File: src/rtl/sb_rx_packet_deframer.sv
// USB4 sideband receive front end: line synchroniser, 10-bit symbol deserialiser and
// DLE/STX..DLE/ETX deframer with DLE de-stuffing.
module sb_rx_packet_deframer #(
  parameter logic [7:0]  DLE         = 8'hFE,
  parameter logic [7:0]  STX         = 8'h05,
  parameter logic [7:0]  ETX         = 8'h40,
  parameter int unsigned MAX_PAYLOAD = 64,
  parameter int unsigned IDLE_BITS   = 4
) (
  input  logic       sb_clk,
  input  logic       rst,
  input  logic       enable,
  input  logic       sbrx,
  output logic [7:0] rx_byte,
  output logic       rx_byte_valid,
  output logic       rx_sop,
  output logic       rx_eop,
  output logic       rx_frame_err,
  output logic       rx_pkt_err,
  output logic       sbrx_idle
);

  localparam int unsigned CntW  = $clog2(MAX_PAYLOAD + 1);
  localparam int unsigned IdleW = $clog2(IDLE_BITS + 1);

  typedef enum logic [1:0] {SIdle, SData, SStop, SBreak} sym_state_e;
  typedef enum logic [1:0] {PHunt, PHuntDle, PPayload, PPayDle} pkt_state_e;

  // Synchroniser
  logic sync1_q, sbrx_s;

  always_ff @(posedge sb_clk or negedge rst) begin
    if (!rst) begin
      sync1_q <= 1'b1;
      sbrx_s  <= 1'b1;
    end else begin
      sync1_q <= sbrx;
      sbrx_s  <= sync1_q;
    end
  end

  // Idle detector keeps running regardless of enable
  logic [IdleW-1:0] idle_cnt_q, idle_cnt_d;
  logic             sbrx_idle_q;

  always_comb begin
    idle_cnt_d = idle_cnt_q;
    if (!sbrx_s) begin
      idle_cnt_d = '0;
    end else if (idle_cnt_q != IdleW'(IDLE_BITS)) begin
      idle_cnt_d = idle_cnt_q + 1'b1;
    end
  end

  always_ff @(posedge sb_clk or negedge rst) begin
    if (!rst) begin
      idle_cnt_q  <= '0;
      sbrx_idle_q <= 1'b0;
    end else begin
      idle_cnt_q  <= idle_cnt_d;
      sbrx_idle_q <= (idle_cnt_d == IdleW'(IDLE_BITS));
    end
  end

  // Symbol FSM
  sym_state_e sym_state_q, sym_state_d;
  logic [2:0] bit_cnt_q, bit_cnt_d;
  logic [7:0] shift_q, shift_d;
  logic [7:0] sym_byte_q, sym_byte_d;
  logic       sym_valid_q, sym_valid_d;
  logic       frame_err_q, frame_err_d;

  always_comb begin
    sym_state_d = sym_state_q;
    bit_cnt_d   = bit_cnt_q;
    shift_d     = shift_q;
    sym_byte_d  = sym_byte_q;
    sym_valid_d = 1'b0;
    frame_err_d = 1'b0;
    unique case (sym_state_q)
      SIdle: begin
        if (!sbrx_s) begin
          sym_state_d = SData;
          bit_cnt_d   = 3'd0;
        end
      end
      SData: begin
        shift_d = {sbrx_s, shift_q[7:1]};
        if (bit_cnt_q == 3'd7) begin
          sym_state_d = SStop;
        end else begin
          bit_cnt_d = bit_cnt_q + 3'd1;
        end
      end
      SStop: begin
        if (sbrx_s) begin
          sym_valid_d = 1'b1;
          sym_byte_d  = shift_q;
          sym_state_d = SIdle;
        end else begin
          frame_err_d = 1'b1;
          sym_state_d = SBreak;
        end
      end
      SBreak: begin
        if (sbrx_s) sym_state_d = SIdle;
      end
      default: sym_state_d = SIdle;
    endcase
    if (!enable) begin
      sym_state_d = SIdle;
      bit_cnt_d   = 3'd0;
      sym_valid_d = 1'b0;
      frame_err_d = 1'b0;
    end
  end

  always_ff @(posedge sb_clk or negedge rst) begin
    if (!rst) begin
      sym_state_q <= SIdle;
      bit_cnt_q   <= 3'd0;
      shift_q     <= 8'h00;
      sym_byte_q  <= 8'h00;
      sym_valid_q <= 1'b0;
      frame_err_q <= 1'b0;
    end else begin
      sym_state_q <= sym_state_d;
      bit_cnt_q   <= bit_cnt_d;
      shift_q     <= shift_d;
      sym_byte_q  <= sym_byte_d;
      sym_valid_q <= sym_valid_d;
      frame_err_q <= frame_err_d;
    end
  end

  // Packet FSM
  pkt_state_e      pkt_state_q, pkt_state_d;
  logic [CntW-1:0] pay_cnt_q, pay_cnt_d;
  logic            sop_pend_q, sop_pend_d;
  logic [7:0]      rx_byte_q, rx_byte_d;
  logic            valid_q, valid_d;
  logic            sop_q, sop_d;
  logic            eop_q, eop_d;
  logic            pkt_err_q, pkt_err_d;
  logic            emit;
  logic [7:0]      emit_data;

  always_comb begin
    pkt_state_d = pkt_state_q;
    pay_cnt_d   = pay_cnt_q;
    sop_pend_d  = sop_pend_q;
    rx_byte_d   = rx_byte_q;
    valid_d     = 1'b0;
    sop_d       = 1'b0;
    eop_d       = 1'b0;
    pkt_err_d   = 1'b0;
    emit        = 1'b0;
    emit_data   = sym_byte_q;

    if (frame_err_q) begin
      if (pkt_state_q == PPayload || pkt_state_q == PPayDle) pkt_err_d = 1'b1;
      pkt_state_d = PHunt;
    end else if (sym_valid_q) begin
      unique case (pkt_state_q)
        PHunt: begin
          if (sym_byte_q == DLE) pkt_state_d = PHuntDle;
        end
        PHuntDle: begin
          if (sym_byte_q == STX) begin
            pkt_state_d = PPayload;
            pay_cnt_d   = '0;
            sop_pend_d  = 1'b1;
          end else if (sym_byte_q != DLE) begin
            pkt_state_d = PHunt;
          end
        end
        PPayload: begin
          if (sym_byte_q == DLE) pkt_state_d = PPayDle;
          else emit = 1'b1;
        end
        PPayDle: begin
          if (sym_byte_q == DLE) begin
            pkt_state_d = PPayload;
            emit        = 1'b1;
            emit_data   = DLE;
          end else if (sym_byte_q == ETX) begin
            // An empty transaction is a protocol error, not an end of packet
            if (pay_cnt_q != '0) eop_d = 1'b1;
            else pkt_err_d = 1'b1;
            pkt_state_d = PHunt;
          end else if (sym_byte_q == STX) begin
            pkt_err_d   = 1'b1;
            pkt_state_d = PPayload;
            pay_cnt_d   = '0;
            sop_pend_d  = 1'b1;
          end else begin
            pkt_err_d   = 1'b1;
            pkt_state_d = PHunt;
          end
        end
        default: pkt_state_d = PHunt;
      endcase
    end

    if (emit) begin
      if (pay_cnt_q == CntW'(MAX_PAYLOAD)) begin
        pkt_err_d   = 1'b1;
        pkt_state_d = PHunt;
      end else begin
        valid_d    = 1'b1;
        rx_byte_d  = emit_data;
        sop_d      = sop_pend_q;
        sop_pend_d = 1'b0;
        pay_cnt_d  = pay_cnt_q + 1'b1;
      end
    end

    if (!enable) begin
      pkt_state_d = PHunt;
      pay_cnt_d   = '0;
      sop_pend_d  = 1'b0;
      rx_byte_d   = rx_byte_q;
      valid_d     = 1'b0;
      sop_d       = 1'b0;
      eop_d       = 1'b0;
      pkt_err_d   = 1'b0;
    end
  end

  always_ff @(posedge sb_clk or negedge rst) begin
    if (!rst) begin
      pkt_state_q <= PHunt;
      pay_cnt_q   <= '0;
      sop_pend_q  <= 1'b0;
      rx_byte_q   <= 8'h00;
      valid_q     <= 1'b0;
      sop_q       <= 1'b0;
      eop_q       <= 1'b0;
      pkt_err_q   <= 1'b0;
    end else begin
      pkt_state_q <= pkt_state_d;
      pay_cnt_q   <= pay_cnt_d;
      sop_pend_q  <= sop_pend_d;
      rx_byte_q   <= rx_byte_d;
      valid_q     <= valid_d;
      sop_q       <= sop_d;
      eop_q       <= eop_d;
      pkt_err_q   <= pkt_err_d;
    end
  end

  assign rx_byte       = rx_byte_q;
  assign rx_byte_valid = valid_q;
  assign rx_sop        = sop_q;
  assign rx_eop        = eop_q;
  assign rx_frame_err  = frame_err_q;
  assign rx_pkt_err    = pkt_err_q;
  assign sbrx_idle     = sbrx_idle_q;

endmodule

File: config.mk
export PLATFORM = ihp-sg13g2
export DESIGN_NAME = sb_rx_packet_deframer
export DESIGN_NICKNAME = d
export VERILOG_FILES = /design/src/rtl/sb_rx_packet_deframer.sv
export SDC_FILE = /design/constraint.sdc
export NUM_CORES = 1
export LEC_CHECK = 0
export CAP_MARGIN = 20
export CORE_ASPECT_RATIO = 1.75
export CORE_MARGIN = 18
export CORE_UTILIZATION = 55
export DETAILED_ROUTE_END_ITERATION = 8
export DONT_BUFFER_PORTS = 1
export GPL_ROUTABILITY_DRIVEN = 1
export PLACE_DENSITY = 0.77
export SLEW_MARGIN = 10
export SYNTH_ARGS = -nofsm -noshare
export SYNTH_HDL_FRONTEND = slang
export SYNTH_SLANG_ARGS = --single-unit
File: constraint.sdc
create_clock -name sb_clk -period 1.2 [get_ports sb_clk]
set_clock_uncertainty 0.05 [all_clocks]
set_input_delay 0.06 -clock sb_clk [delete_from_list [all_inputs] [get_ports sb_clk]]
set_output_delay 0.06 -clock sb_clk [all_outputs]
set_load 0.005 [all_outputs]
==> summary.md, run 1 <==
| Metric | Value |
|---|---|
| Initial Util | between 50% and 60% |
| Simple-Gate Fraction of Synth Area | around 17% |
| Commonest non-fill, non-tap cell in the layout | dfrbpq_1 |
| Reg-to-reg critical path endpoint | rx_byte[4]$_DFFE_PN0P_ |
| Vias in the first global route | approximately 1500 |
| Hold_ws | 0.0512 ns |
| Finished Layout Cells | approximately 240 |
| Fmax | 816 MHz |
| Filler cells | about 320 |
| Antenna violations before repair | 0 |
| Multiplexer share of the synthesized area | between 10% and 20% |
| IO Pins | 18 |
| Die Ht | between 100 and 150 um |
| Largest family of logic cells by synthesized area | simple AND/OR/NAND/NOR gates |
| Final Cycle Share | 102% |
| GPL Wtd Cong | 0.465 |
| Static leakage power | between 0.15 and 0.2 uW |
| Sequential share of the synthesized area | slightly above 60% |
| Worst slew margin | about nine tenths |
| Worst slew pin tran | 0.234 ns |
| Distinct cells, synth | 28 |
| Hpwl dp | between 4 and 5 mm |
| Crit Path Max Fanout | 8 |
| Hold Path End | pay_cnt_q[0]$_DFF_PN0_ |
| Warnings from Yosys | 1 |
| Root buffer cell | buf_4 |
| Max Buffers Root-to-Sink | 2 |
| Max-fanout violation count | 1 |
| Drc violations | 0 |
| Final Util | roughly 65% |
| Fin worst setup slack | -0.0262 ns |
| Core ar. | roughly 7000 sq um |
| Core Rows | 29 |
| Max Cap Viol | 0 |
| H-tree levels | 3 |
| Nature of the critical path endpoint | flip-flop |
| Ratio of cells with drive above 1 in the final layout | about 11% |
| Mapped Cells | 194 |
| Final max-slew violation count | 0 |
| CP Class | reg2reg |
| Syn avg cell area | between 20 and 25 sq um |
| Grt total ovfl | 0 |
| WP data required | 1.26 ns |
| Pin count of the biggest net entering global routing | 52 |
| Commonest non-fill, non-tap cells in the layout | dfrbpq_1, mux2_1, buf_1 |
| Die width | between 100 and 150 um |
| Mapped Area | ~4000 sq um |
| Worst Hold Depth | 4 |
| Clk Latency, worst-skew pair | ~0.23 ns |
| Min-Delay Path Class | in2reg |
| Fin nets | 237 |
| First-pass GRT wire length | just under 10 mm |
| RSZ-0062 raised after global routing | true |
| Outcome | finished, violations left |
| Final Hold Fails | 0 |
| Final Critical Period | approximately 1.2 ns |
| Reg2reg start | sym_byte_q[5]$_DFFE_PN0P_ |
| HP Start | enable |
| Routed WL | 6.12 mm |
| Tap cell count | 0 |
| Worst-path clk slew | 0.05 ns |
| Violated checks | fanout limit, setup timing |
| FF+latch count, synth | slightly above 50 |
| CP Launch Type | flip-flop |
| ANT cells | 0 |
| Worst R2R Setup Slack | -0.03 ns |
| Pwr dens | 726 nW/um^2 |
| CP arrival | approximately 1.3 ns |
| Die area | between 15000 and 20000 sq um |
| Antenna viol nets, final | 0 |
| Total Power | roughly 3300 uW |
| R2R cell count | 6 |
| Drt first pass iters | 4 |
| Initial DRC Count | approximately 110 |
| VDD IR-drop max | 8.40 mV |
| WL/cell | 25.7 um |
| Xor/xnor cell area share of the yosys netlist | less than 1% |
| CTS tree | done |
| Via density | about 6.4 |
| Clock sink count | between 50 and 60 |
| # setup viols final | 13 |
| Compound-Gate Fraction of Synth Area | approximately 5.6% |
| PortBufs | 0 |
| Syn_nets | ~200 |
| Synth-to-layout area growth | 12.0% |
| DP Cell Count | about 210 |
| Total CTS buffers | 9 |
| Top_reg_cell synth | dfrbpq_1 |
| Via count | 1527 |
| Tot GR Track Use | roughly 6.1% |
-- metrics by stage --
stage,setup slack (ns),setup TNS (ns),area [sq um]
floorplan,-0.0222,-0.177,4070
detailed placement,-0.0883,-0.537,4190
global route,-0.0669,-0.823,4550
finish,-0.0262,-0.194,4550
global placement,0.00731,0,4190
CTS,-0.0309,-0.278,4440
-- routing by layer --
| metal | track usage (%) | routed length [um] | part of all wire [%] |
|---|---|---|---|
| Metal2 | 19.2 | 3670 | 60 |
| Metal3 | 7.20 | 2150 | 35 |
| Metal4 | 0 | 299 | 4.9 |
| Metal5 | 0 | 0 | 0 |
-- report_power, final --
group	switching (uW)	internal, uW	total [uW]
clock network	356	307	664
logic	58.9	75.1	134
registers	56.3	2450	2500
-- cell type report --
cell class	instances	area, sq um	share of cell area, %
multi-input combinational	127	1480	32.5
clock inverter	5	27.2	0.598
inverter	10	54.4	1.20
sequential	51	2500	55.0
clock buffer	11	145	3.19
timing repair buffer	34	339	7.46
-- logic make-up (layout without fill, tap and decap cells) --
kind of cell | count (synthesis) | count (layout)
AO/OA/AOI/OAI | 23 | 23
XOR/XNOR | 2 | 2
buffers and inverters | 16 | 60
flip-flops | 51 | 51
multiplexers | 28 | 28
AND/OR/NAND/NOR | 74 | 74
-- timing repair --
| action | CTS | global route |
|---|---|---|
| endpoints found under the hold margin | 64 | 51 |
| setup endpoints to repair | 16 | 18 |
| hold buffers | 2 | 2 |
| pin swaps | 2 | 3 |
| resized for setup | 4 | 5 |
| setup buffers | 3 | 3 |
-- registers in the layout, summed over array words and instances, names as in the netlist, 2 cells and up --
name         cells
shift_q          8
bit_cnt_q        3
idle_cnt_q       3
pay_cnt_q        7
sym_state_q      2
rx_byte          8
pkt_state_q      2
sym_byte_q       8
-- worst max-delay path: stages, from the launching register on --
cell and delay, ns:
dfrbpq_2 0.19, and4_1 0.17, and4_1 0.16, mux2_2 0.20
nand3_1 0.07, buf_8 0.10, mux2_1 0.16
-- how the worst max path moves through the flow --
stage,startpoint,end,slack [ns],cells past startpoint
after CTS,sym_byte_q[5]$_DFFE_PN0P_,rx_byte[4]$_DFFE_PN0P_,-0.03,6
final,sym_byte_q[5]$_DFFE_PN0P_,rx_byte[4]$_DFFE_PN0P_,-0.03,6
after global placement,sym_byte_q[4]$_DFFE_PN0P_,pay_cnt_q[2]$_DFF_PN0_,0.007,6
after floorplan,sym_byte_q[5]$_DFFE_PN0P_,rx_byte[2]$_DFFE_PN0P_,-0.02,6
after global routing,sym_byte_q[5]$_DFFE_PN0P_,rx_byte[4]$_DFFE_PN0P_,-0.07,6
after detailed placement,sym_byte_q[4]$_DFFE_PN0P_,pay_cnt_q[2]$_DFF_PN0_,-0.09,6
-- synth_stat cells, types with 2 or more instances --
master     n  area [sq um]
nand4_1    4          43.5
inv_1     10          54.4
buf_1      4          29.0
a21oi_1   10          90.7
nor2b_1    5          45.4
nand2_1   10          72.6
a22oi_1    2          21.7
and4_1     3          43.5
o21ai_1    7          63.5
and3_1     2          25.4
nand3_1   12           109
dfrbpq_1  51          2500
and2_1     7          63.5
mux2_1    27           490
a21o_1     3          38.1
nor4_1     3          32.7
nor2_1    13          94.3
or2_1      2          18.1
nand2b_1   6          54.4
nor3_1     5          45.4
Power figures use the tool's default switching activity.
==> inputs of run 2 (changes only) <==
--- a/config.mk
+++ b/config.mk
@@ -8,11 +8,11 @@
 export CAP_MARGIN = 20
 export CORE_ASPECT_RATIO = 1.75
 export CORE_MARGIN = 18
-export CORE_UTILIZATION = 55
+export CORE_UTILIZATION = 60
 export DETAILED_ROUTE_END_ITERATION = 8
 export DONT_BUFFER_PORTS = 1
 export GPL_ROUTABILITY_DRIVEN = 1
-export PLACE_DENSITY = 0.77
+export PLACE_DENSITY = 0.8
 export SLEW_MARGIN = 10
 export SYNTH_ARGS = -nofsm -noshare
 export SYNTH_HDL_FRONTEND = slang
==> constraint.sdc (replaced) <==
create_clock -name sb_clk -period 1.4 [get_ports sb_clk]
set_clock_uncertainty 0.05 [all_clocks]
set_input_delay 0.07 -clock sb_clk [delete_from_list [all_inputs] [get_ports sb_clk]]
set_output_delay 0.07 -clock sb_clk [all_outputs]
set_load 0.005 [all_outputs]
==> summary.md, run 2 (synthesized netlist as in run 1, its figures left out) <==
| Metric | Value |
|---|---|
| CTS tree | done |
| Power Internal | 2410 uW (-15%) |
| Register area | 2500 sq um (-0.22%) |
| VDD IR-drop max | 6.44 mV (-23%) |
| Ratio of cells with drive above 1 in the final layout | 6.36% (-4.6 points) |
| Final Critical Period | 1.31 ns (+0.0865 ns) |
| Critical path, cell by cell | and4_1 -> and4_1 -> mux2_2 -> nand3_1 -> buf_8 -> mux2_1 |
| Setup TNS | 0 ns (+0.194 ns) |
| WL/cell | 26.5 um (+3.0%) |
| Max-fanout violation count | 1 (unchanged) |
| Switching power total | 403 uW (-14%) |
| Crit-path slowest cell | mux2_2 |
| Final max-slew violation count | 0 (unchanged) |
| Synth-to-layout area growth | 7.73% |
| R2R cell count | 6 (unchanged) |
| # setup viols final | 0 (-13) |
| Max Buffers Root-to-Sink | 2 (unchanged) |
| Total CTS buffers | 9 (unchanged) |
| Metal3 Usage GRT | 7.55% (+0.35 points) |
| GPL Wtd Cong | 0.455 (-2.2%) |
| Commonest non-fill, non-tap cells in the layout | dfrbpq_1, mux2_1, inv_1 |
| Commonest non-fill, non-tap cell in the layout | dfrbpq_1 |
| Worst slew pin tran | 0.310 ns (+0.0765 ns) |
| Crit Path Max Fanout | 8 (unchanged) |
| CP Launch Type | flip-flop |
| WP data required | 1.46 ns (+0.20 ns) |
| Slowest stage delay, CP | 0.22 ns (+0.02 ns) |
| Final Hold Fails | 0 (unchanged) |
| RSZ-0062 raised after global routing | false |
| Pin count of the biggest net entering global routing | 52 (unchanged) |
| Worst slew margin | 87.6% (-3.1 points) |
| Vias in the first global route | 1519 (+1.0%) |
| Violated checks | fanout limit |
| Initial Util | 62.0% (+4.4 points) |
| Antenna viol nets, final | 0 (unchanged) |
| Metal4 Usage GRT | 0.367% (+0.37 points) |
| Via count | 1500 (-1.8%) |
| Die width | 98.2 um (-2.7%) |
| Filler cells | 299 (-7.4%) |
| Worst Hold Depth | 3 (-1) |
| Reg2reg start | sym_byte_q[3]$_DFFE_PN0P_ |
| Reg-to-reg critical path endpoint | rx_byte[4]$_DFFE_PN0P_ |
| Metal2 usage | 18.1% (-1.1 points) |
| Multi-input logic area | 1450 sq um (-2.3%) |
| Wire length on Metal3 | 2.03 mm (-5.8%) |
| Core ar. | 6550 sq um (-7.1%) |
| Drc violations | 0 (unchanged) |
| Hold_ws | 0.00370 ns (-0.0475 ns) |
| H-tree levels | 3 (unchanged) |
| Die area | 14200 sq um (-5.9%) |
| Clock sink count | 51 (unchanged) |
| CP Class | reg2reg |
| Pwr dens | 643 nW/um^2 (-11%) |
| Initial DRC Count | 116 (+7.4%) |
| Worst R2R Setup Slack | 0.09 ns (+0.11 ns) |
| Hold Path End | rx_pkt_err$_DFF_PN0_ |
| Sw Share | 14.3% (+0.057 points) |
| CP most frequent cell | and4_1 |
| Clk pwr share | 19.4% (-0.7 points) |
| Tap cell count | 0 (unchanged) |
| Tot GR Track Use | 6.21% (+0.11 points) |
| Routed WL | 5.82 mm (-4.8%) |
| Outcome | finished, violations left |
| Seq pwr share | 76.5% (+0.7 points) |
| Min-Delay Path Class | in2reg |
| Fmax | 762 MHz (-6.6%) |
| First-pass GRT wire length | 9.66 mm (-2.6%) |
| Hpwl dp | 4.31 mm (-2.3%) |
| GRT busiest layer | Metal2 |
| Final Cycle Share | 93.8% (-8.4 points) |
| Clk Latency, worst-skew pair | 0.23 ns (about the same) |
| WL Metal4 | 394 um (+32%) |
| Worst-path clk slew | 0.05 ns (about the same) |
| PortBufs | 0 (unchanged) |
| CP arrival | 1.37 ns (+0.08 ns) |
| Drt first pass iters | 4 (unchanged) |
| HP Start | enable |
| Cell family with most CP delay | simple AND/OR/NAND/NOR gates |
| Root buffer cell | buf_4 |
| Grt total ovfl | 0 (unchanged) |
| ANT cells | 0 (unchanged) |
| Max Cap Viol | 0 (unchanged) |
| IO Pins | 18 (unchanged) |
| Nature of the critical path endpoint | flip-flop |
| Metal2 WL | 3.40 mm (-7.2%) |
| Antenna violations before repair | 0 (unchanged) |
| Gate power share | 4.1% (about the same) |
| Bufs and invs on worst path | 1 (unchanged) |
| Via density | 6.82 (+6.3%) |
| Fin nets | 221 (-6.8%) |
| Die Ht | 145 um (-3.2%) |
| Static leakage power | 0.161 uW (-13%) |
| Core Rows | 28 (-3.4%) |
[run 2: cell count changes in the layout (fill, tap and decap cells not counted), sizes merged]
cell / delta
buf: -18
[run 2: timing repair]
item                                   4_1_cts  5_1_grt
hold buffers                                 2        2
setup endpoints to repair                    0       12
setup buffers                                0        2
endpoints found under the hold margin       62       51
resized for setup                            0        3
[run 2: layout make-up]
class                           instances  share of cell area, %
Clock buffer                            9                   2.99
Timing Repair Buffer                   18                   5.02
Inverter                               10                   1.24
Sequential cell                        51                   57.1
Clock inverter                          5                  0.622
Multi-Input combinational cell        127                   33.0
[run 2: power groups by stage]
stage               clock network, uW  registers (uW)  logic (uW)
finish                            547            2150         116
global route                      616            2160         128
CTS                               555            2150        92.0
detailed placement                  0            2180        85.5
global placement                    0            2170        78.8
floorplan                           0            2160        73.5
[run 2: worst reg2reg max path: cells and delay by family, from the launching register on]
family        cells  stage delay, ns
flops             1            0.21
mux               2            0.38
simple gates      3            0.44
buf+inv           1            0.11
[run 2: stage by stage]
step / cell area, sq um / instances / total power [uW] / setup slack, ns / util, %
2_1_floorplan: 4060 / 194 / 2230 / 0.141 / -
3_3_place_gp: 4100 / 200 / 2250 / 0.102 / 62.5
3_5_place_dp: 4100 / 200 / 2260 / 0.0187 / 62.5
4_1_cts: 4290 / 216 / 2800 / 0.00566 / 65.4
5_1_grt: 4380 / 220 / 2900 / 0.00244 / 66.8
6_report: 4380 / 220 / 2810 / 0.0873 / 66.8
[run 2: per-layer routing]
metal / part of all wire [%] / vias to the layer above
Metal1: - / 773
Metal2: 58 / 666
Metal3: 35 / 61
Metal4: 6.8 / 0
Metal5: 0 / -
[run 2: how the worst max path moves through the flow]
| stage | from | end | cells past startpoint |
|---|---|---|---|
| after detailed placement | sym_byte_q[3]$_DFFE_PN0P_ | pay_cnt_q[2]$_DFF_PN0_ | 6 |
| final | sym_byte_q[3]$_DFFE_PN0P_ | rx_byte[4]$_DFFE_PN0P_ | 6 |
| after global placement | sym_byte_q[3]$_DFFE_PN0P_ | pay_cnt_q[2]$_DFF_PN0_ | 6 |
| after floorplan | sym_byte_q[1]$_DFFE_PN0P_ | rx_byte[2]$_DFFE_PN0P_ | 6 |
| after global routing | sym_byte_q[3]$_DFFE_PN0P_ | rx_byte[4]$_DFFE_PN0P_ | 6 |
| after CTS | sym_byte_q[3]$_DFFE_PN0P_ | pay_cnt_q[2]$_DFF_PN0_ | 6 |
